Note: the PDK is modified. The flow below ran on ASAP7 with modified .lib files, in which the cells' delays, pin capacitances and power were randomly rescaled. The results are therefore not those of the original ASAP7. The other PDK files (.lef, .gds, wire RC) are unchanged.

$ cat src/rtl/mt_motion_pkg.sv
`default_nettype none
// +----------------------------------------------------------------------------+
// | Module      : mt_motion_pkg                                                |
// | Description : Shared state encoding and function codes for the MT tape     |
// |               motion sequencer.                                            |
// | Revision    : 1.0  initial release                                         |
// +----------------------------------------------------------------------------+
package mt_motion_pkg;

    typedef enum logic [2:0] {
        ST_IDLE  = 3'd0,
        ST_ACCEL = 3'd1,
        ST_RUN   = 3'd2,
        ST_DECEL = 3'd3,
        ST_DONE  = 3'd4
    } state_t;

    localparam logic [4:0] c_FUN_NOP    = 5'o00;
    localparam logic [4:0] c_FUN_PRESET = 5'o10;
    localparam logic [4:0] c_FUN_SPCFWD = 5'o14;
    localparam logic [4:0] c_FUN_SPCREV = 5'o15;
    localparam logic [4:0] c_FUN_WRITE  = 5'o30;
    localparam logic [4:0] c_FUN_READ   = 5'o34;

    function automatic logic isMotion(input logic [4:0] fun);
        return (fun == c_FUN_SPCFWD) || (fun == c_FUN_SPCREV) ||
               (fun == c_FUN_WRITE)  || (fun == c_FUN_READ);
    endfunction

    // Unrecognised codes behave as NOP.
    function automatic logic [4:0] normFun(input logic [4:0] fun);
        return (isMotion(fun) || (fun == c_FUN_PRESET)) ? fun : c_FUN_NOP;
    endfunction

endpackage
`default_nettype wire

$ cat src/rtl/mt_motion_timer.sv
`default_nettype none
// +----------------------------------------------------------------------------+
// | Module      : mt_motion_timer                                              |
// | Description : Loadable down-counter; o_done is high while the count is 0.  |
// | Revision    : 1.0  initial release                                         |
// +----------------------------------------------------------------------------+
module mt_motion_timer #(
    parameter int WIDTH = 16
) (
    input  logic             clk,
    input  logic             rst,
    input  logic             i_load,
    input  logic [WIDTH-1:0] i_loadVal,
    output logic             o_done
);

    localparam logic [WIDTH-1:0] c_ONE = WIDTH'(1);

    logic [WIDTH-1:0] r_count;

    always_ff @(posedge clk) begin
        if (rst) begin
            r_count <= '0;
        end else if (i_load) begin
            r_count <= i_loadVal;
        end else if (r_count != '0) begin
            r_count <= r_count - c_ONE;
        end
    end

    assign o_done = (r_count == '0);

endmodule
`default_nettype wire

$ cat src/rtl/mt_motion_ctrl.sv
`default_nettype none
// +----------------------------------------------------------------------------+
// | Module      : mt_motion_ctrl                                               |
// | Description : MT tape motion sequencer (accel/run/decel) with frame        |
// |               counter. Optional frame-gap watchdog: MTMOT_TIMEOUT_EN.      |
// | Revision    : 1.0  initial release                                         |
// +----------------------------------------------------------------------------+
module mt_motion_ctrl
    import mt_motion_pkg::*;
#(
    parameter int ACCL_CYCLES = 1000,
    parameter int DECL_CYCLES = 500
`ifdef MTMOT_TIMEOUT_EN
    ,
    parameter int TMO_CYCLES  = 65535
`endif
) (
    input  logic        clk,
    input  logic        rst,
    input  logic        mtINIT,
    input  logic [35:0] mtDATAI,
    input  logic        mtWRFC,
    input  logic        mtGO,
    input  logic [4:0]  mtFUN,
    input  logic        mtFRAME,
    input  logic        mtEOR,
    output logic        mtPRESET,
    output logic        mtACCL,
    output logic        mtFCS,
    output logic [15:0] mtFC,
    output logic        mtBUSY,
    output logic        mtDONE,
    output logic        mtRMR,
    output logic        mtTMO
);

    localparam int c_MOT_MAX = (ACCL_CYCLES > DECL_CYCLES) ? ACCL_CYCLES : DECL_CYCLES;
    localparam int c_MOT_W   = $clog2(c_MOT_MAX + 1);
    localparam logic [c_MOT_W-1:0] c_ACCL_LOAD = c_MOT_W'(ACCL_CYCLES - 1);
    localparam logic [c_MOT_W-1:0] c_DECL_LOAD = c_MOT_W'(DECL_CYCLES - 1);

    state_t      r_state, w_stateNext;
    logic [4:0]  r_fun, w_funNext, w_funNorm;
    logic [15:0] r_fc, w_fcNext, w_fcInc;
    logic        r_preset, w_presetNext;
    logic        r_accl, w_acclNext;
    logic        r_fcs, w_fcsNext;
    logic        r_busy, w_busyNext;
    logic        r_done, w_doneNext;
    logic        r_rmr, w_rmrNext;
    logic        w_term;
    logic        w_rst;
    logic        w_motLoad, w_motDone;
    logic [c_MOT_W-1:0] w_motLoadVal;
    logic        w_unusedDataHi;

    assign w_rst          = rst | mtINIT;
    assign w_funNorm      = normFun(mtFUN);
    assign w_fcInc        = r_fc + 16'd1;
    assign w_unusedDataHi = ^mtDATAI[35:16];

    // One timer serves both ACCEL and DECEL, which never overlap.
    mt_motion_timer #(.WIDTH(c_MOT_W)) u_motTimer (
        .clk       (clk),
        .rst       (w_rst),
        .i_load    (w_motLoad),
        .i_loadVal (w_motLoadVal),
        .o_done    (w_motDone)
    );

`ifdef MTMOT_TIMEOUT_EN
    localparam int c_GAP_W = $clog2(TMO_CYCLES + 1);
    localparam logic [c_GAP_W-1:0] c_GAP_LOAD = c_GAP_W'(TMO_CYCLES - 1);

    logic r_tmo, w_tmoNext;
    logic w_gapLoad, w_gapDone;

    mt_motion_timer #(.WIDTH(c_GAP_W)) u_gapTimer (
        .clk       (clk),
        .rst       (w_rst),
        .i_load    (w_gapLoad),
        .i_loadVal (c_GAP_LOAD),
        .o_done    (w_gapDone)
    );

    assign mtTMO = r_tmo;
`else
    assign mtTMO = 1'b0;
`endif

    always_comb begin
        w_stateNext  = r_state;
        w_funNext    = r_fun;
        w_fcNext     = r_fc;
        w_presetNext = 1'b0;
        w_acclNext   = r_accl;
        w_fcsNext    = r_fcs;
        w_busyNext   = r_busy;
        w_doneNext   = 1'b0;
        w_rmrNext    = 1'b0;
        w_term       = 1'b0;
        w_motLoad    = 1'b0;
        w_motLoadVal = '0;
`ifdef MTMOT_TIMEOUT_EN
        w_tmoNext    = r_tmo;
        w_gapLoad    = 1'b0;
`endif

        // Write lands before a same-cycle GO, so the command sees the new count.
        if (r_state == ST_IDLE) begin
            if (mtWRFC) begin
                w_fcNext = mtDATAI[15:0];
            end
            if (mtGO) begin
`ifdef MTMOT_TIMEOUT_EN
                w_tmoNext = 1'b0;
`endif
                if (isMotion(w_funNorm)) begin
                    w_funNext    = w_funNorm;
                    w_busyNext   = 1'b1;
                    w_fcsNext    = 1'b0;
                    w_motLoad    = 1'b1;
                    w_motLoadVal = c_ACCL_LOAD;
                    w_stateNext  = ST_ACCEL;
                end else begin
                    w_presetNext = (w_funNorm == c_FUN_PRESET);
                    w_stateNext  = ST_DONE;
                end
            end
        end else if (mtGO || mtWRFC) begin
            w_rmrNext = 1'b1;
        end

        case (r_state)
            ST_ACCEL: begin
                if (w_motDone) begin
                    w_acclNext  = 1'b1;
                    w_stateNext = ST_RUN;
`ifdef MTMOT_TIMEOUT_EN
                    w_gapLoad   = 1'b1;
`endif
                end
            end
            ST_RUN: begin
                if (mtFRAME) begin
                    w_fcNext = w_fcInc;
                    if ((r_fun != c_FUN_READ) && (w_fcInc == 16'd0)) begin
                        w_term = 1'b1;
                    end
                end
                if ((r_fun == c_FUN_READ) && mtEOR) begin
                    w_term = 1'b1;
                end
`ifdef MTMOT_TIMEOUT_EN
                if (mtFRAME) begin
                    w_gapLoad = 1'b1;
                end else if (w_gapDone && !w_term) begin
                    w_tmoNext = 1'b1;
                    w_term    = 1'b1;
                end
`endif
                if (w_term) begin
                    w_acclNext   = 1'b0;
                    w_motLoad    = 1'b1;
                    w_motLoadVal = c_DECL_LOAD;
                    w_stateNext  = ST_DECEL;
                end
            end
            ST_DECEL: begin
                if (w_motDone) begin
                    w_stateNext = ST_DONE;
                end
            end
            ST_DONE: begin
                w_doneNext  = 1'b1;
                w_busyNext  = 1'b0;
                w_fcsNext   = (r_fc != 16'd0);
                w_stateNext = ST_IDLE;
            end
            default: ;
        endcase
    end

    always_ff @(posedge clk) begin
        if (w_rst) begin
            r_state  <= ST_IDLE;
            r_fun    <= c_FUN_NOP;
            r_fc     <= '0;
            r_preset <= 1'b0;
            r_accl   <= 1'b0;
            r_fcs    <= 1'b0;
            r_busy   <= 1'b0;
            r_done   <= 1'b0;
            r_rmr    <= 1'b0;
`ifdef MTMOT_TIMEOUT_EN
            r_tmo    <= 1'b0;
`endif
        end else begin
            r_state  <= w_stateNext;
            r_fun    <= w_funNext;
            r_fc     <= w_fcNext;
            r_preset <= w_presetNext;
            r_accl   <= w_acclNext;
            r_fcs    <= w_fcsNext;
            r_busy   <= w_busyNext;
            r_done   <= w_doneNext;
            r_rmr    <= w_rmrNext;
`ifdef MTMOT_TIMEOUT_EN
            r_tmo    <= w_tmoNext;
`endif
        end
    end

    assign mtPRESET = r_preset;
    assign mtACCL   = r_accl;
    assign mtFCS    = r_fcs;
    assign mtFC     = r_fc;
    assign mtBUSY   = r_busy;
    assign mtDONE   = r_done;
    assign mtRMR    = r_rmr;

endmodule
`default_nettype wire

$ cat config.mk
export PLATFORM = asap7
export DESIGN_NAME = mt_motion_ctrl
export DESIGN_NICKNAME = d
export VERILOG_FILES = /design/src/rtl/mt_motion_pkg.sv /design/src/rtl/mt_motion_timer.sv /design/src/rtl/mt_motion_ctrl.sv
export SDC_FILE = /design/constraint.sdc
export NUM_CORES = 1
export LEC_CHECK = 0
export BC_NLDM_LIB_FILES = /design/modified/asap7sc7p5t_AO_RVT_FF_nldm_211120.lib /design/modified/asap7sc7p5t_INVBUF_RVT_FF_nldm_220122.lib /design/modified/asap7sc7p5t_OA_RVT_FF_nldm_211120.lib /design/modified/asap7sc7p5t_SIMPLE_RVT_FF_nldm_211120.lib /design/modified/asap7sc7p5t_SEQ_RVT_FF_nldm_220123.lib
export BUFFER_PORTS_ARGS = -buffer_cell BUFx2_ASAP7_75t_R
export CAP_MARGIN = 30
export CORE_MARGIN = 1.2
export CORE_UTILIZATION = 40
export CORNER = BC
export DETAILED_ROUTE_END_ITERATION = 10
export GPL_TIMING_DRIVEN = 0
export PLACE_DENSITY = 0.62
export SYNTH_ARGS = -nofsm -noshare
export SYNTH_HDL_FRONTEND = slang
export SYNTH_HIERARCHICAL = 1
export SYNTH_MINIMUM_KEEP_SIZE = 0
export SYNTH_SLANG_ARGS = --single-unit
$ cat constraint.sdc
# times in ps, capacitances in fF
create_clock -name clk -period 460 [get_ports clk]
set_clock_uncertainty 5 [all_clocks]
set_input_delay 23 -clock clk [delete_from_list [all_inputs] [get_ports clk]]
set_output_delay 23 -clock clk [all_outputs]
set_load 3 [all_outputs]
$ cat asap7_excerpts/config.mk
# From asap7/config.mk (excerpt)
# A value set with ?= is a default, which the design's own settings replace.
export DONT_USE_CELLS          = *x1p*_ASAP7* *xp*_ASAP7*
export DONT_USE_CELLS          += SDF* ICG*
export PLACE_DENSITY ?= 0.60
export MIN_ROUTING_LAYER       ?= M2
export MIN_CLK_ROUTING_LAYER   ?= M4
export MAX_ROUTING_LAYER       ?= M7
$ cat asap7_excerpts/tech.lef
# From asap7/lef/asap7_tech_1x_201209.lef (excerpt)
LAYER M2
  TYPE ROUTING ;
  DIRECTION HORIZONTAL ;
  WIDTH 0.018 ;
  PITCH 0.045 0.036 ;
END M2
LAYER M3
  TYPE ROUTING ;
  DIRECTION VERTICAL ;
  PITCH 0.036 ;
  WIDTH 0.018 ;
END M3
LAYER M4
  TYPE ROUTING ;
  DIRECTION HORIZONTAL ;
  PITCH 0.048 ;
  WIDTH 0.024 ;
END M4
LAYER M5
  TYPE ROUTING ;
  DIRECTION VERTICAL ;
  PITCH 0.048 ;
  WIDTH 0.024 ;
END M5
LAYER M6
  TYPE ROUTING ;
  DIRECTION HORIZONTAL ;
  PITCH 0.064 ;
  WIDTH 0.032 ;
END M6
LAYER M7
  TYPE ROUTING ;
  DIRECTION VERTICAL ;
  PITCH 0.064 ;
  WIDTH 0.032 ;
  TYPE ROUTING ;
  DIRECTION VERTICAL ;
END M7
# From asap7/lef/asap7sc7p5t_28_R_1x_220121a.lef (excerpt)
SITE asap7sc7p5t
  CLASS CORE ;
  SIZE 0.054 BY 0.270 ;
END asap7sc7p5t
$ cat asap7_excerpts/setRC.tcl
# From asap7/setRC.tcl (excerpt)
# Resistance in kohm and capacitance in fF, per um of wire. Final timing uses extracted values instead.
set_layer_rc -layer M2 -resistance 4.62311E-02 -capacitance 1.84542E-01
set_layer_rc -layer M3 -resistance 3.63251E-02 -capacitance 1.53955E-01
set_layer_rc -layer M4 -resistance 2.03083E-02 -capacitance 1.89434E-01
set_layer_rc -layer M5 -resistance 1.93005E-02 -capacitance 1.71593E-01
set_layer_rc -layer M6 -resistance 1.18619E-02 -capacitance 1.76146E-01
set_layer_rc -layer M7 -resistance 1.25311E-02 -capacitance 1.47030E-01
set_wire_rc -signal -resistance 3.23151E-02 -capacitance 1.73323E-01
set_wire_rc -clock -resistance 5.13971E-02 -capacitance 1.44549E-01
$ cat asap7_excerpts/modified/cells.lib
/* modified .lib: these are not the original PDK's values */
/* An excerpt, not the whole library; the values are the modified ones that the flow read. Cells:
   for some kinds of gate, the type with the most instances after synthesis of run 1. Some cells of
   the worst setup path after synthesis of run 1 are included. Delay tables are given for some arcs
   of that path, cut to the rows and columns near its slews and loads. Of an arc's conditions, only
   those that set its delay on the path are kept. The other tables are samples, cut to their first
   index points. Units and nominal conditions, the same in each file, are given once. Other cells,
   attributes and tables are omitted. */
/* /design/modified/asap7sc7p5t_AO_RVT_FF_nldm_211120.lib (modified) */
library (asap7sc7p5t_AO_RVT_FF_nldm_211120) {
  delay_model : table_lookup;
  capacitive_load_unit (1,ff);
  leakage_power_unit : "1pW";
  time_unit : "1ps";
  voltage_unit : "1V";
  nom_voltage : 0.77;
  lu_table_template (delay_template_7x7_x1) {
    variable_1 : input_net_transition;
    variable_2 : total_output_net_capacitance;
  }
  cell (AO21x1_ASAP7_75t_R) {
    area : 0.08748;
    leakage_power () {
      value : 68.0725;
    }
    pin (Y) {
      direction : output;
      function : "(A1 * A2) + (B)";
    }
    pin (A1) {
      direction : input;
      capacitance : 0.570407;
    }
    pin (A2) {
      direction : input;
      capacitance : 0.583439;
    }
    pin (B) {
      direction : input;
      capacitance : 0.583706;
    }
  }
  cell (AOI211x1_ASAP7_75t_R) {
    area : 0.17496;
    pin (Y) {
      direction : output;
      function : "(!A1 * !B * !C) + (!A2 * !B * !C)";
      timing () {
        related_pin : "A2";
        timing_sense : negative_unate;
        timing_type : combinational;
        cell_rise (delay_template_7x7_x1) {
          index_1 ("5, 10, 20, 40");
          index_2 ("0.72, 1.44");
          values ( \
            "8.40615, 10.9204", \
            "9.24728, 11.7872", \
            "10.4314, 13.2243", \
            "12.0337, 15.1699" \
          );
        }
      }
    }
    pin (A1) {
      direction : input;
      capacitance : 0.842508;
    }
    pin (A2) {
      direction : input;
      capacitance : 0.91724;
    }
    pin (B) {
      direction : input;
      capacitance : 0.897067;
    }
    pin (C) {
      direction : input;
      capacitance : 0.974906;
    }
  }
}
/* /design/modified/asap7sc7p5t_INVBUF_RVT_FF_nldm_220122.lib (modified) */
library (asap7sc7p5t_INVBUF_RVT_FF_nldm_211120) {
  lu_table_template (delay_template_7x7_x1) {
    variable_1 : input_net_transition;
    variable_2 : total_output_net_capacitance;
  }
  power_lut_template (power_template_7x7_x1) {
    variable_1 : input_transition_time;
    variable_2 : total_output_net_capacitance;
  }
  cell (BUFx2_ASAP7_75t_R) {
    area : 0.0729;
    leakage_power () {
      value : 36.531;
    }
    pin (Y) {
      direction : output;
      function : "A";
      timing () {
        related_pin : "A";
        timing_sense : positive_unate;
        timing_type : combinational;
        cell_rise (delay_template_7x7_x1) {
          index_1 ("5, 10, 20");
          index_2 ("1.44, 2.88");
          values ( \
            "10.6514, 12.571", \
            "11.9312, 13.846", \
            "14.1994, 16.1022" \
          );
        }
      }
    }
    pin (A) {
      direction : input;
      capacitance : 0.461634;
    }
  }
  cell (INVx1_ASAP7_75t_R) {
    area : 0.04374;
    leakage_power () {
      value : 18.9174;
    }
    pin (Y) {
      direction : output;
      function : "!A";
      timing () {
        related_pin : "A";
        timing_sense : negative_unate;
        timing_type : combinational;
        cell_fall (delay_template_7x7_x1) {
          index_1 ("5, 10, 20");
          index_2 ("2.88, 5.76, 11.52");
          values ( \
            "9.63206, 16.2352, 29.408", \
            "11.256, 17.7949, 30.9431", \
            "14.2153, 21.0367, 34.091" \
          );
        }
      }
      internal_power () {
        related_pin : "A";
        rise_power (power_template_7x7_x1) {
          index_1 ("5, 10, 20");
          index_2 ("0.72, 1.44");
          values ( \
            "0.154553, 0.159175", \
            "0.148808, 0.15159", \
            "0.150815, 0.151902" \
          );
        }
      }
    }
    pin (A) {
      direction : input;
      capacitance : 0.622182;
    }
  }
}
/* /design/modified/asap7sc7p5t_OA_RVT_FF_nldm_211120.lib (modified) */
library (asap7sc7p5t_OA_RVT_FF_nldm_211120) {
  lu_table_template (delay_template_7x7_x1) {
    variable_1 : input_net_transition;
    variable_2 : total_output_net_capacitance;
  }
  power_lut_template (power_template_7x7_x1) {
    variable_1 : input_transition_time;
    variable_2 : total_output_net_capacitance;
  }
  cell (OA21x2_ASAP7_75t_R) {
    area : 0.10206;
    leakage_power () {
      value : 101.818;
    }
    pin (Y) {
      direction : output;
      function : "(A1 * B) + (A2 * B)";
      internal_power () {
        related_pin : "B";
        when : "(!A1 * A2)";
        rise_power (power_template_7x7_x1) {
          index_1 ("5, 10");
          index_2 ("1.44, 2.88");
          values ( \
            "0.214467, 0.224392", \
            "0.208639, 0.217906" \
          );
        }
      }
    }
    pin (A1) {
      direction : input;
      capacitance : 0.525603;
    }
    pin (A2) {
      direction : input;
      capacitance : 0.551216;
    }
    pin (B) {
      direction : input;
      capacitance : 0.540873;
    }
  }
  cell (OAI21x1_ASAP7_75t_R) {
    area : 0.11664;
    pin (Y) {
      direction : output;
      function : "(!A1 * !A2) + (!B)";
      timing () {
        related_pin : "B";
        timing_sense : negative_unate;
        timing_type : combinational;
        when : "(!A1 * A2)";
        cell_rise (delay_template_7x7_x1) {
          index_1 ("5, 10, 20, 40");
          index_2 ("0.72, 1.44");
          values ( \
            "3.47678, 4.269", \
            "4.44318, 5.44968", \
            "5.78209, 7.1511", \
            "7.59958, 9.46122" \
          );
        }
      }
    }
    pin (A1) {
      direction : input;
      capacitance : 1.05333;
    }
    pin (A2) {
      direction : input;
      capacitance : 0.917082;
    }
    pin (B) {
      direction : input;
      capacitance : 1.17206;
    }
  }
}
/* /design/modified/asap7sc7p5t_SIMPLE_RVT_FF_nldm_211120.lib (modified) */
library (asap7sc7p5t_SIMPLE_RVT_FF_nldm_250407) {
  lu_table_template (delay_template_7x7) {
    variable_1 : input_net_transition;
    variable_2 : total_output_net_capacitance;
  }
  cell (AND2x2_ASAP7_75t_R) {
    area : 0.08748;
    cell_leakage_power : 70.3699;
    leakage_power () {
      value : 70.3699;
    }
    pin (Y) {
      direction : output;
      function : "(A * B)";
      timing () {
        related_pin : "A";
        timing_sense : positive_unate;
        timing_type : combinational;
        cell_rise (delay_template_7x7) {
          index_1 ("5, 10, 20");
          index_2 ("1.44, 2.88");
          values ( \
            "10.9948, 12.8775", \
            "11.7287, 13.6096", \
            "13.0384, 14.9293" \
          );
        }
      }
    }
    pin (A) {
      direction : input;
      capacitance : 0.475043;
    }
    pin (B) {
      direction : input;
      capacitance : 0.484689;
    }
  }
  cell (NAND2x1_ASAP7_75t_R) {
    area : 0.08748;
    cell_leakage_power : 59.8787;
    leakage_power () {
      value : 59.8787;
    }
    pin (Y) {
      direction : output;
      function : "(!A) + (!B)";
      timing () {
        related_pin : "A";
        timing_sense : negative_unate;
        timing_type : combinational;
        cell_rise (delay_template_7x7) {
          index_1 ("5, 10");
          index_2 ("0.72, 1.44, 2.88");
          values ( \
            "5.73866, 7.22033, 10.1005", \
            "6.95155, 8.44207, 11.3418" \
          );
        }
      }
    }
    pin (A) {
      direction : input;
      capacitance : 1.07898;
    }
    pin (B) {
      direction : input;
      capacitance : 1.08055;
    }
  }
  cell (NOR2x1_ASAP7_75t_R) {
    area : 0.08748;
    cell_leakage_power : 20.1841;
    leakage_power () {
      value : 20.1841;
    }
    pin (Y) {
      direction : output;
      function : "(!A * !B)";
      timing () {
        related_pin : "A";
        timing_sense : negative_unate;
        timing_type : combinational;
        cell_rise (delay_template_7x7) {
          index_1 ("5, 10");
          index_2 ("0.72, 1.44");
          values ( \
            "8.64918, 11.0573", \
            "10.2028, 12.6877" \
          );
        }
      }
    }
    pin (A) {
      direction : input;
      capacitance : 1.1766;
    }
    pin (B) {
      direction : input;
      capacitance : 1.19253;
    }
  }
  cell (OR3x1_ASAP7_75t_R) {
    area : 0.08748;
    cell_leakage_power : 42.2279;
    leakage_power () {
      value : 42.2279;
    }
    pin (Y) {
      direction : output;
      function : "(A) + (B) + (C)";
    }
    pin (A) {
      direction : input;
      capacitance : 0.549104;
    }
    pin (B) {
      direction : input;
      capacitance : 0.515077;
    }
    pin (C) {
      direction : input;
      capacitance : 0.542865;
    }
  }
  cell (OR4x1_ASAP7_75t_R) {
    area : 0.10206;
    pin (Y) {
      direction : output;
      function : "(A) + (B) + (C) + (D)";
      timing () {
        related_pin : "C";
        timing_sense : positive_unate;
        timing_type : combinational;
        cell_fall (delay_template_7x7) {
          index_1 ("20, 40, 80");
          index_2 ("1.44, 2.88, 5.76");
          values ( \
            "23.208, 26.7876, 32.8106", \
            "25.5515, 29.1759, 35.263", \
            "29.1408, 32.8826, 39.0952" \
          );
        }
      }
    }
    pin (A) {
      direction : input;
      capacitance : 0.551821;
    }
    pin (B) {
      direction : input;
      capacitance : 0.515462;
    }
    pin (C) {
      direction : input;
      capacitance : 0.514361;
    }
    pin (D) {
      direction : input;
      capacitance : 0.529572;
    }
  }
  cell (OR5x1_ASAP7_75t_R) {
    area : 0.11664;
    pin (Y) {
      direction : output;
      function : "(A) + (B) + (C) + (D) + (E)";
      timing () {
        related_pin : "B";
        timing_sense : positive_unate;
        timing_type : combinational;
        cell_fall (delay_template_7x7) {
          index_1 ("10, 20, 40, 80");
          index_2 ("2.88, 5.76, 11.52");
          values ( \
            "28.0438, 34.4982, 45.695", \
            "29.6084, 36.0764, 47.277", \
            "32.7535, 39.2409, 50.474", \
            "37.6502, 44.2767, 55.7242" \
          );
        }
      }
    }
    pin (A) {
      direction : input;
      capacitance : 0.476566;
    }
    pin (B) {
      direction : input;
      capacitance : 0.438882;
    }
    pin (C) {
      direction : input;
      capacitance : 0.437198;
    }
    pin (D) {
      direction : input;
      capacitance : 0.437539;
    }
    pin (E) {
      direction : input;
      capacitance : 0.471785;
    }
  }
  cell (TIELOx1_ASAP7_75t_R) {
    area : 0.04374;
    cell_leakage_power : 1.22086;
    leakage_power () {
      value : 1.22086;
    }
    pin (L) {
      direction : output;
      function : "0";
    }
  }
  cell (XOR2x2_ASAP7_75t_R) {
    area : 0.16038;
    cell_leakage_power : 69.3968;
    leakage_power () {
      value : 69.3968;
    }
    pin (Y) {
      direction : output;
      function : "(A * !B) + (!A * B)";
      timing () {
        related_pin : "A";
        timing_sense : non_unate;
        timing_type : combinational;
        cell_rise (delay_template_7x7) {
          index_1 ("5, 10");
          index_2 ("1.44, 2.88");
          values ( \
            "16.4296, 18.2684", \
            "17.4733, 19.315" \
          );
        }
      }
    }
    pin (A) {
      direction : input;
      capacitance : 0.816577;
    }
    pin (B) {
      direction : input;
      capacitance : 0.887027;
    }
  }
}
/* /design/modified/asap7sc7p5t_SEQ_RVT_FF_nldm_220123.lib (modified) */
library (asap7sc7p5t_SEQ_RVT_FF_nldm_220123) {
  lu_table_template (delay_template_7x7) {
    variable_1 : input_net_transition;
    variable_2 : total_output_net_capacitance;
  }
  power_lut_template (passive_power_template_7x1) {
    variable_1 : input_transition_time;
  }
  cell (DFFHQNx1_ASAP7_75t_R) {
    area : 0.2916;
    leakage_power () {
      value : 79.8699;
    }
    pin (QN) {
      direction : output;
      function : "IQN";
      timing () {
        related_pin : "CLK";
        timing_sense : non_unate;
        timing_type : rising_edge;
        cell_fall (delay_template_7x7) {
          index_1 ("5, 10");
          index_2 ("1.44, 2.88, 5.76, 11.52");
          values ( \
            "30.7785, 35.7463, 43.3659, 56.0747", \
            "32.0927, 37.0617, 44.6804, 57.3765" \
          );
        }
      }
    }
    pin (CLK) {
      direction : input;
      capacitance : 0.475029;
      internal_power () {
        when : "(!D * !QN)";
        fall_power (passive_power_template_7x1) {
          index_1 ("5, 10, 20");
          values ( \
            "0.927021, 0.919538, 0.912879" \
          );
        }
      }
    }
    pin (D) {
      direction : input;
      capacitance : 0.565429;
    }
    ff (IQN,IQNN) {
      clocked_on : "CLK";
      next_state : "!D";
    }
  }
}
Results with the modified .lib:
* Yosys cells after proc, flatten, opt, wreduce, memory -nomap -nowiden
Cells that the tools add are included.
** Storage, ports and cells
- Register bits after elaboration :: 40
- Input port bits :: 48
- Output and inout port bits :: 23
- Logic and storage cells :: 96
** Operators by class
- Add/subtract/negate cells :: 2
- Equality and inequality tests :: 18
- Mux-type cells :: 37
- Bitwise gates (word level) :: 3
- Reduce and logical (&&, ||, !) cells :: 26
** Operators with widths (count)
- $mux W10 :: 7
- $mux W16 :: 4
- $eq A5 B4 Y1 const B :: 6
- $eq A5 B5 Y1 const B :: 5
- $mux W3 :: 6
- $mux W1 :: 17
- $add A16 B1 Y16 const B :: 1
- $logic_not A16 Y1 :: 1
- $reduce_bool A16 Y1 :: 1
- $pmux W3 S4 :: 1
- $logic_not A10 Y1 :: 1
- $reduce_bool A10 Y1 :: 1
- $reduce_bool A2 Y1 :: 5
- $sub A10 B1 Y10 const B :: 1
- $reduce_and A3 Y1 :: 3
- $logic_or A1 B1 Y1 :: 8
- $eq A3 B2 Y1 const B :: 2
- $mux W5 :: 1
- $ne A5 B5 Y1 const B :: 1
- $reduce_or A2 Y1 :: 2
- $reduce_or A4 Y1 :: 1
- $eq A3 B1 Y1 const B :: 1
- $eq A3 B3 Y1 const B :: 1
- $logic_not A3 Y1 :: 1
- 6 further kinds :: 8

* Depth between registers and ports, before layout
Gate-level depths: netlist of run 1.
- Depth in word-level cells :: 16
- Depth in mapped cells :: 12

* By module
Netlist of run 1, hierarchy kept.
** Modules (own cells, without submodules)
- mt_motion_ctrl :: times used 1, cells each 227, area each 25.705 µm², sequential area each 8.456 µm²
- mt_motion_timer :: times used 1, cells each 64, area each 8.938 µm², sequential area each 2.916 µm²

* Worst setup path before layout of run 1
Ideal clock, no wire load.
- Path type :: register -> register
- Start point :: register r_fc[1], in the netlist mtFC[1]
- End point :: register u_motTimer.r_count[3]
- Arrival :: 226.6 ps
- Path slack :: 215.6 ps
- Stages on the path, launching flop included :: 12
- Path buffers :: 2
- Cells stage by stage :: DFFHQNx1 > OR5x1 > OR4x1 > OR5x1 > AO21x2 > AOI211x1 > OA21x2 > BUFx3 > INVx1 > OAI21x1 > OA211x2 > BUFx2
** Between the ends
- Word-level cells in the longest chain between the ends :: 10
- Elaborated cells on any way between the ends :: 13
** Ends and longest elaborated chain
- from (decl) :: line mt_motion_ctrl.sv:44 : logic [15:0] r_fc, w_fcNext, w_fcInc;
- from (signal assigned) :: line mt_motion_ctrl.sv:201 : r_fc <= w_fcNext;
- $add A16 B1 Y16 (*) :: line mt_motion_ctrl.sv:59 : assign w_fcInc = r_fc + 16'd1;
- $logic_not A16 Y1 (*) :: line mt_motion_ctrl.sv:147 : if ((r_fun != c_FUN_READ) && (w_fcInc == 16'd0)) begin
- $logic_and A1 B1 Y1 (*) :: line mt_motion_ctrl.sv:147
- $mux W1 (*) :: line mt_motion_ctrl.sv:147
- $mux W1 (*) :: line mt_motion_ctrl.sv:145 : if (mtFRAME) begin
- $mux W1 (*) :: line mt_motion_ctrl.sv:151 : if ((r_fun == c_FUN_READ) && mtEOR) begin
- $mux W1 (*) :: line mt_motion_ctrl.sv:134 : case (r_state)
- $mux W1 (*) :: line mt_motion_ctrl.sv:162 : if (w_term) begin
- $mux W1 (*) :: line mt_motion_ctrl.sv:134
- net w_motLoad :: line mt_motion_ctrl.sv:53 : logic w_motLoad, w_motDone;
- $mux W10 / $reduce_bool A2 Y1 (equally long branches)
- to (signal assigned) :: line mt_motion_timer.sv:25 : r_count <= i_loadVal;
- to (signal assigned) :: line mt_motion_timer.sv:27 : r_count <= r_count - c_ONE;
- to (decl) :: line mt_motion_timer.sv:19 : logic [WIDTH-1:0] r_count;
Mark *: on every way through the listed nets, which the timed path passes. The rest lies on a longest branch. The select of a mux whose other input is x is not followed.
A chain may end at the register's enable or synchronous reset.

* Worst setup path after layout of run 1
- Start point :: register r_fc[1], in the netlist mtFC[1]
- End point :: register u_motTimer.r_count[8]
Same word-level chain as after synthesis.

* Use of the excerpt's cells after synthesis of run 1
** Cells by type
- INVx1 :: count 43, total area 1.881 µm²
- DFFHQNx1 :: count 39, total area 11.372 µm²
- OA21x2 :: count 26, total area 2.654 µm²
- BUFx2 :: count 18, total area 1.312 µm²
- AO21x1 :: count 17, total area 1.487 µm²
- NAND2x1 :: count 16, total area 1.400 µm²
- AND2x2 :: count 14, total area 1.225 µm²
- OR3x1 :: count 10, total area 0.875 µm²
- NOR2x1 :: count 9, total area 0.787 µm²
- OAI21x1 :: count 6, total area 0.700 µm²
- OR4x1 :: count 5, total area 0.510 µm²
- XOR2x2 :: count 4, total area 0.642 µm²
- OR5x1 :: count 2, total area 0.233 µm²
- AOI211x1 :: count 1, total area 0.175 µm²
- TIELOx1 :: count 1, total area 0.044 µm²
- types not in the excerpt (18) :: count 80, total area 9.346 µm²
- all cells :: count 291, total area 34.642 µm²

* Cell delays on the worst setup path before layout of run 1
Ideal clock, no wire load.
** Start of the path
- Path type :: register -> register
- Launch clock arrival :: 0.0 ps
** Arcs
- DFFHQNx1 :: arc CLK to QN, edges rise to fall, input slew 0.0 ps, fanout 6, load capacitance 3.67 fF, cell delay 36.5 ps
- OR5x1 :: arc B to Y, edges fall to fall, input slew 24.5 ps, fanout 6, load capacitance 3.92 fF, cell delay 32.7 ps
- OR4x1 :: arc C to Y, edges fall to fall, input slew 21.0 ps, fanout 4, load capacitance 2.67 fF, cell delay 26.4 ps
- OR5x1 :: arc E to Y, edges fall to fall, input slew 15.0 ps, fanout 1, load capacitance 0.58 fF, cell delay 24.7 ps
- AO21x2 :: arc B to Y, edges fall to fall, input slew 8.0 ps, fanout 4, load capacitance 3.58 fF, cell delay 19.9 ps
- AOI211x1 :: arc A2 to Y, edges fall to rise, input slew 11.8 ps, fanout 1, load capacitance 0.55 fF, cell delay 8.9 ps
- OA21x2 :: arc A2 to Y, edges rise to rise, input slew 12.6 ps, fanout 7, load capacitance 4.53 fF, cell delay 17.2 ps
- BUFx3 :: arc A to Y, edges rise to rise, input slew 13.6 ps, fanout 8, load capacitance 8.16 fF, cell delay 17.3 ps
- INVx1 :: arc A to Y, edges rise to fall, input slew 16.1 ps, fanout 4, load capacitance 3.36 fF, cell delay 14.2 ps
- OAI21x1 :: arc B to Y, edges fall to rise, input slew 19.3 ps, fanout 1, load capacitance 0.38 fF, cell delay 5.1 ps
- OA211x2 :: arc C to Y, edges rise to rise, input slew 6.7 ps, fanout 1, load capacitance 0.46 fF, cell delay 14.2 ps
- BUFx2 :: arc A to Y, edges rise to rise, input slew 5.7 ps, fanout 1, load capacitance 0.57 fF, cell delay 9.7 ps
** End of the path
- Arrival :: 226.6 ps
- Required time :: 442.3 ps
- Path slack :: 215.6 ps

Results with the modified .lib:
==> impl_metrics.yaml, run 1 <==
outcome:
  status: "completed"
synth:
  synthArstFlopShare_pct: 0
  synth-simple-area-share_pct: 27.36
  syn_area_um2: 34.64
  syn_avg_cell_area_um2: 0.1190
  netlist_instances: 291
  yosys_register_bits: 39
  ys_types: 33
  synthTopCellsByArea: "DFFHQNx1 (33%), OA21x2 (7.7%), INVx1 (5.4%), AO32x1 (5.4%), AO21x1 (4.3%)"
  synth-xor-area-share_pct: 3.241
  synth_top_area_share_pct: 32.83
  yosys-top-cells-count: "INVx1 (43), DFFHQNx1 (39), OA21x2 (26)"
  synth_fa_ha_area_share_pct: 0
  synth_compound_area_share_pct: 25.46
  yosysTopAreaCell: "DFFHQNx1"
  ys.flop_type: "DFFHQNx1"
  yosysWarnings: 33
  synth_comb_area_leader: "simple AND/OR/NAND/NOR gates"
  yosys.cell_count.top_type: "INVx1"
  ys_seq_area_share_pct: 32.83
timing:
  fin_setup_tns_ps: 0
  max_freq_mhz: 3888
  hold_ws_ps: 2.515
  relSlewSlack_pct: 78.50
  finalHoldViolCount: 0
  final-setup-viol-count: 0
  period_share_pct: 55.92
  tightest_slew_ps: 68.80
  rsz0062_at_grt: "no"
  fin_ws_ps: 202.8
  period_minus_slack_ps: 257.2
  finalMaxSlewViolations: 0
detailed_routing:
  wl_m2_um: 335
  post_drt_wl_per_cell_um: 1.826
  drt-vias-per-instance: 6.662
  dr_wl_m3_um: 317
  routed_wl_um: 756
  firstDrtPassIters: 3
  vias: 2758
  drc_errors: 0
  antenna_left: 0
  route.m4.wl_um: 71
  drt_iter0_drc: 79
pwr:
  ir_drop_uv: 4160
  p_total_uw: 480.1
  power_leakage_uw: 0.01649
  p_per_area_nw_per_um2: 11790
clocking:
  clock-root-buffer: "BUFx2"
  cts_max_level: 2
  clock_path_buffers: 2
  cts_setup_buffers: 0
  cts_tree: "done"
  clk_latency_ps: 31
  clock-sinks: 39
  cts-hold-fix-buffers: 1
  cts_buffers: 5
  clkTransAtPathRegs_ps: 19
  post_cts_resized: 0
place:
  hpwl_um: 579.5
  pre_cts_slack_ps: 201.4
  gp_congestion: 0.5623
  place_inst: 407
  port_buffers: 49
hold_path:
  hold_depth: 3
  whs_endpoint: "r_fun[4]"
  hp-class: "input pin to flip-flop"
  worstHoldStart: "mtFUN[4]"
layout:
  layout.nets: 397
  final_cell_count_no_fill: 414
  drive_gt1_share_pct: 41.67
  fill_cells: 476
  area_growth_syn_to_layout_pct: 17.55
  num_antenna_cells: 0
setup_path:
  r2r_slack_ps: 203
  cp-end-kind: "flip-flop"
  arrival_ps: 282
  cp_data_required_time_ps: 485
  crit_fanout: 8
  r2r_end: "u_motTimer/r_count[8]"
  cp-start-kind: "flip-flop"
  reg2reg_depth: 11
  r2r-start: "mtFC[1]"
  worstSetupPathType: "flip-flop to flip-flop"
die:
  die_height_um: 11.71
  rows: 33
  initial_core_util_pct: 42.11
  pin_count: 71
  core_um2: 82.27
  fp.dieW_um: 11.71
  die_area_um2: 137.0
global_route:
  grt_pass1_vias: 2585
  m2_usage_pct: 16.59
  globalRoutem3Util_pct: 11.78
  grt_usage_pct: 6.817
  grt-ovfl-total: 0
  use_m4_pct: 2.662
  grt_max_degree: 11
  busiest_layer: "M2"
  grt_pass1_wl_um: 1205
flow_run:
  max-cap-violations: 0
-- worst max path at each step --
| stage | startpoint | endpoint | slack (ps) | cells past startpoint |
|---|---|---|---|---|
| 2_1_floorplan | mtFC[1] | u_motTimer/r_count[3] | 216 | 11 |
| 3_3_place_gp | mtFC[1] | u_motTimer/r_count[3] | 201 | 11 |
| 3_5_place_dp | mtFC[1] | u_motTimer/r_count[3] | 201 | 11 |
| 4_1_cts | mtFC[1] | u_motTimer/r_count[8] | 203 | 11 |
| 5_1_grt | mtFC[1] | u_motTimer/r_count[8] | 195 | 11 |
| 6_report | mtFC[1] | u_motTimer/r_count[8] | 203 | 11 |
-- kinds of logic (layout without fill, tap and decap cells) --
family	Yosys count	after routing
AO/OA/AOI/OAI	82	82
XOR/XNOR	7	7
buffers and inverters	66	122
flip-flops	39	39
other	1	2
AND/OR/NAND/NOR	96	96
-- registers in the layout, indices dropped and copies added (netlist names) --
| name | cells |
|---|---|
| mtACCL | 1 |
| mtBUSY | 1 |
| mtDONE | 1 |
| mtFC | 16 |
| mtFCS | 1 |
| mtPRESET | 1 |
| mtRMR | 1 |
| r_fun | 4 |
| r_state | 3 |
| u_motTimer/r_count | 10 |
-- worst max-delay path, cell delays in order, from the launching register on --
cell      delay (ps)
DFFHQNx1          42
OR5x1             35
OR4x1             28
OR5x1             25
AO21x2            20
AOI211x1           9
OA21x2            19
BUFx3             19
NOR2x1            10
AND5x1            15
AO21x1            13
OA21x2            12
-- power breakdown --
group	internal [µW]	switching, µW	total [µW]
registers	193	13.0	206
clock network	15.8	37.6	53.4
logic	128	92.3	221
-- layer usage --
| layer | share of wire [%] | vias to the layer above |
|---|---|---|
| M5 | 4.2 | 0 |
| M6 | 0 | 0 |
| M1 | - | 1126 |
| M3 | 42 | 158 |
| M4 | 9.4 | 29 |
| M7 | 0 | - |
| M2 | 44 | 1445 |
-- cells in the final DEF, fill, tap and decap left out, types with 10 or more instances in the layout --
cell	n
INVx1	43
NAND2x1	16
AND3x1	13
AO32x1	16
BUFx2	73
AND2x2	14
AO21x1	17
DFFHQNx1	39
OR3x1	10
OA21x2	26
-- stage by stage --
stage	area (µm²)	utilization, %
floorplan	34.69	-
global placement	40.18	48.84
detailed placement	40.18	48.84
CTS	40.72	49.49
global route	40.72	49.49
finish	40.72	49.49
-- cell type report --
type                            count  area (µm²)  area share [%]
Timing Repair Buffer               50       3.645           8.951
Tie cell                            2     0.08748          0.2148
Multi-Input combinational cell    185       19.42           47.69
Tap cell                           66       1.925           4.726
Clock buffer                        6      0.4666           1.146
Inverter                           43       1.881           4.619
Sequential cell                    39       11.37           27.93
Buffer                             23       1.925           4.726
(Power assumes the default switching activity.)
==> run 2, diff against run 1 <==
--- a/config.mk
+++ b/config.mk
@@ -13,7 +13,7 @@
 export CORNER = BC
 export DETAILED_ROUTE_END_ITERATION = 10
 export GPL_TIMING_DRIVEN = 0
-export PLACE_DENSITY = 0.62
+export PLACE_DENSITY = 0.65
 export SYNTH_ARGS = -nofsm -noshare
 export SYNTH_HDL_FRONTEND = slang
 export SYNTH_HIERARCHICAL = 1
==> constraint.sdc (replaced) <==
# times in ps, capacitances in fF
create_clock -name clk -period 220 [get_ports clk]
set_clock_uncertainty 5 [all_clocks]
set_input_delay 11 -clock clk [delete_from_list [all_inputs] [get_ports clk]]
set_output_delay 11 -clock clk [all_outputs]
set_load 3 [all_outputs]
Results with the modified .lib:
==> impl_metrics.yaml, run 2 (synthesized netlist as in run 1, its figures left out) <==
outcome:
  status: "completed"
setup_path:
  cp-start-kind: "flip-flop"
  cp-end-kind: "flip-flop"
  r2r_slack_ps: 0.7
  reg2reg_depth: 11
  crit_fanout: 7
  r2r_end: "u_motTimer/r_count[8]"
  arrival_ps: 243
  worstSetupPathType: "flip-flop to flip-flop"
  r2r-start: "mtFC[2]"
  cp_data_required_time_ps: 244
detailed_routing:
  drt_iter0_drc: 46
  firstDrtPassIters: 3
  routed_wl_um: 787
  vias: 2977
  drt-vias-per-instance: 6.675
  antenna_left: 0
  post_drt_wl_per_cell_um: 1.765
  drc_errors: 0
layout:
  layout.nets: 429
  area_growth_syn_to_layout_pct: 25.25
  fin_area_um2: 43.39
  drive_gt1_share_pct: 47.11
  final_common_cell: "BUFx2"
  final_cell_mix: "BUFx2 (92), INVx1 (42), DFFHQNx1 (39)"
  fill_cells: 462
  largest_register_ff_count: 16
  num_antenna_cells: 0
die:
  die_area_um2: 137.0
  core_um2: 82.27
  pin_count: 71
  initial_core_util_pct: 42.11
  fp.dieW_um: 11.71
  rows: 33
  die_height_um: 11.71
clocking:
  clk_latency_ps: 31
  cts_buffers: 5
  clock-root-buffer: "BUFx2"
  clock_path_buffers: 2
  clock-sinks: 39
  cts_max_level: 2
  clkTransAtPathRegs_ps: 20
  cts_tree: "done"
hold_path:
  whs_endpoint: "r_fun[4]"
  hold_depth: 4
  worstHoldStart: "mtFUN[3]"
  hp-class: "input pin to flip-flop"
pwr:
  ir_drop_uv: 7888
  swShare_pct: 29.86
  clkPwrFrac_pct: 11.0
  p_int_uw: 711.2
  p_sw_uw: 302.8
  power.share.combinational_pct: 46.5
  p_per_area_nw_per_um2: 23370
  power_leakage_uw: 0.01765
  pwr-share-seq_pct: 42.5
global_route:
  grt_pass1_wl_um: 1276
  grt_usage_pct: 7.061
  grt_pass1_vias: 2808
  grt-ovfl-total: 0
  grt_max_degree: 11
timing:
  fin_setup_tns_ps: 0
  tightest_slew_ps: 64.64
  finalHoldViolCount: 0
  period_minus_slack_ps: 219.3
  final-setup-viol-count: 0
  period_share_pct: 99.69
  rsz0062_at_grt: "yes"
  max_freq_mhz: 4560
  hold_ws_ps: 2.174
  finalMaxSlewViolations: 0
  relSlewSlack_pct: 79.80
place:
  gp_congestion: 0.5387
  port_buffers: 49
  hpwl_um: 580.3
  placed_area_um2: 40.27
flow_run:
  max-cap-violations: 0
run 2: cell types whose count changed in the layout (fill, tap and decap cells not counted):
cell / previous run / this run
INVx1: 43 / 42
BUFx2: 73 / 92
BUFx3: 2 / 14
NOR2x1: 9 / 8
NOR2x2: 0 / 1
INVx3: 0 / 1
BUFx6f: 3 / 4
run 2: worst max-delay path: stages, from the launching register on:
cell      delay (ps)
DFFHQNx1          38
OR5x1             30
OR4x1             24
OR4x1             20
AO21x2            17
AOI211x1           9
OA21x2            14
BUFx6f            12
NOR2x2             8
AND5x1            12
AO21x1            13
OA21x2            12
run 2: stage by stage:
step | utilization [%] | setup WS, ps | total power [µW] | instances
final | 52.74 | 0.6835 | 1014 | 446
after global routing | 52.74 | -1.394 | 1044 | 446
after CTS | 52.37 | 1.360 | 1014 | 443
after detailed placement | 48.95 | -27.97 | 907.6 | 407
after global placement | 48.95 | -27.24 | 903.6 | 407
after floorplan | - | -13.55 | 860.3 | 292
run 2: per-layer routing:
metal	wire, µm	global-route usage, %	up-vias
M3	391	14.55	171
M6	0	0	0
M4	67	2.662	29
M1	-	-	1191
M5	28	1.961	0
M2	300	15.06	1586
M7	0	0	-
run 2: what timing repair did:
item | 4_1_cts | 5_1_grt
setup buffers | 11 | 2
resized for setup | 0 | 2
endpoints found under the hold margin | 17 | 2
hold buffers | 19 | 2
endpoints found under the setup margin | 10 | 5
pin swaps | 6 | 5
run 2: how the worst max path moves through the flow:
stage / start / to / slack, ps / cells after the start
CTS: mtFC[4] / u_motTimer/r_count[8] / 1 / 11
global route: mtFC[2] / u_motTimer/r_count[8] / -1 / 11
global placement: mtFC[0] / u_motTimer/r_count[8] / -27 / 12
floorplan: mtFC[0] / u_motTimer/r_count[8] / -14 / 12
detailed placement: mtFC[0] / u_motTimer/r_count[3] / -28 / 12
finish: mtFC[2] / u_motTimer/r_count[8] / 0.7 / 11
run 2: cell type report:
| cell class | count | area (µm²) | area share [%] |
|---|---|---|---|
| multi-input combinational | 185 | 19.48 | 44.89 |
| clock buffer | 6 | 0.4666 | 1.075 |
| tap | 66 | 1.925 | 4.435 |
| timing repair buffer | 83 | 6.299 | 14.52 |
| tie | 2 | 0.08748 | 0.2016 |
| sequential | 39 | 11.37 | 26.21 |
| inverter | 43 | 1.910 | 4.402 |
| buffer | 22 | 1.852 | 4.267 |
run 2: power by group through the flow:
stage | Combinational (µW) | Clock [µW] | Sequential [µW]
floorplan | 419 | 0 | 442
global placement | 459 | 0 | 444
detailed placement | 462 | 0 | 445
CTS | 471 | 113 | 431
global route | 492 | 120 | 432
finish | 472 | 112 | 431
==> run 3, diff against run 2 <==
--- a/config.mk
+++ b/config.mk
@@ -13,6 +13,7 @@
 export CORNER = BC
 export DETAILED_ROUTE_END_ITERATION = 10
 export GPL_TIMING_DRIVEN = 0
+export MAX_ROUTING_LAYER = M5
 export PLACE_DENSITY = 0.65
 export SYNTH_ARGS = -nofsm -noshare
 export SYNTH_HDL_FRONTEND = slang
Results with the modified .lib:
==> impl_metrics.yaml, run 3 (synthesized netlist as in run 1, its figures left out) <==
timing:
  relSlewSlack_pct: 79.51
  finalMaxSlewViolations: 0
  fin_ws_ps: 1.525
  tightest_slew_ps: 65.57
  max_freq_mhz: 4577
  period_minus_slack_ps: 218.5
  final-setup-viol-count: 0
  finalHoldViolCount: 0
  period_share_pct: 99.31
  rsz0062_at_grt: "yes"
setup_path:
  cp-start-kind: "flip-flop"
  cp_data_required_time_ps: 244
  worstSetupPathType: "flip-flop to flip-flop"
  slowest_delay_ps: 38
  crit_chain: "OR5x1 > OR4x1 > OR4x1 > AO21x2 > AOI211x1 > OA21x2 > BUFx6f > NOR2x2 > AND5x1 > AO21x1 > OA21x2"
  crit_fanout: 7
  cp_num_buf_inv: 1
  crit_slowest_cell: "DFFHQNx1"
  cp-end-kind: "flip-flop"
  critical_path.top_delay_family: "simple AND/OR/NAND/NOR gates"
  arrival_ps: 242
layout:
  final_cell_mix: "BUFx2 (92), INVx1 (42), DFFHQNx1 (39)"
  fill_cells: 462
  largest_register_ff_count: 16
  final_common_cell: "BUFx2"
  layout.nets: 429
  num_antenna_cells: 0
  multi_input_area_um2: 19.48
  seq_area_um2: 11.37
  drive_gt1_share_pct: 47.11
  area_growth_syn_to_layout_pct: 25.25
die:
  core_um2: 82.27
  fp.dieW_um: 11.71
  rows: 33
  initial_core_util_pct: 42.11
  pin_count: 71
  die_height_um: 11.71
  die_area_um2: 137.0
pwr:
  ir_drop_uv: 7966
  p_per_area_nw_per_um2: 23400
  p_total_uw: 1015
  power_leakage_uw: 0.01765
clocking:
  clock-sinks: 39
  cts_buffers: 5
  clock-root-buffer: "BUFx2"
  clock_path_buffers: 2
  clkTransAtPathRegs_ps: 21
  cts_tree: "done"
  clk_latency_ps: 31
  cts_max_level: 2
global_route:
  grt_max_degree: 11
  grt-ovfl-total: 0
  grt_pass1_wl_um: 1276
  grt_pass1_vias: 2803
  grt_usage_pct: 9.189
detailed_routing:
  antenna_left: 0
  routed_wl_um: 791
  vias: 3024
  firstDrtPassIters: 2
  drc_errors: 0
  post_drt_wl_per_cell_um: 1.774
  route.m4.wl_um: 55
  wl_m2_um: 314
  dr_wl_m3_um: 392
  drt_iter0_drc: 50
  drt-vias-per-instance: 6.780
hold_path:
  hp-class: "input pin to flip-flop"
place:
  pre_cts_slack_ps: -28.05
  port_buffers: 49
  gp_congestion: 0.5544
  hpwl_um: 580.3
outcome:
  status: "completed"
flow_run:
  max-cap-violations: 0
[run 3: worst paths after layout]
kind,from,end,slack [ps],cells after the start
setup reg to reg,mtFC[2],u_motTimer/r_count[8],2,11
hold reg to reg,mtFCS,mtFCS,31,2
setup / recovery,mtFC[2],u_motTimer/r_count[8],2,11
hold / removal,mtWRFC,mtFC[3],2,4
[run 3: repair_timing]
item	4_1_cts	5_1_grt
hold buffers	19	2
setup buffers	11	2
gates resized for setup	0	2
hold endpoints to repair	17	2
endpoints found under the setup margin	10	5
pin swaps	6	5
[run 3: tightest hold or removal path, stage by stage]
cell and delay (ps):
BUFx2 10, NAND2x1 8, AND3x1 9, OA21x2 12
[run 3: power breakdown]
group / total (µW) / internal (µW) / switching, µW / leakage [µW]
Sequential: 431 / 404 / 26.9 / 0.00339
Combinational: 472 / 274 / 198 / 0.0141
Clock: 112 / 33.0 / 79.4 / 0.000123
[run 3: layer usage]
metal  global-route usage [%]  up-vias  share of wire (%)
M7                          -        -                  0
M6                          -        0                  0
M3                      14.55      170                 50
M2                      15.72     1632                 40
M1                          -     1191                  -
M5                      1.961        0                3.7
M4                      1.931       31                7.0
[run 3: area by class of cell]
cell class | instances | area share, %
Multi-Input combinational cell | 185 | 44.89
Sequential cell | 39 | 26.21
Timing Repair Buffer | 83 | 14.52
Inverter | 43 | 4.402
Tap cell | 66 | 4.435
Tie cell | 2 | 0.2016
Buffer | 22 | 4.267
Clock buffer | 6 | 1.075
[run 3: stage by stage]
| stage | util, % | area [µm²] | std cells | hold WS, ps | TNS [ps] |
|---|---|---|---|---|---|
| after floorplan | - | 34.77 | 292 | 6.906 | -89.99 |
| after global placement | 48.95 | 40.27 | 407 | 19.95 | -236.6 |
| after detailed placement | 48.95 | 40.27 | 407 | 20.12 | -240.4 |
| after CTS | 52.37 | 43.08 | 443 | 0.9141 | 0 |
| after global routing | 52.74 | 43.39 | 446 | 0.7809 | -1.394 |
| final | 52.74 | 43.39 | 446 | 2.426 | 0 |
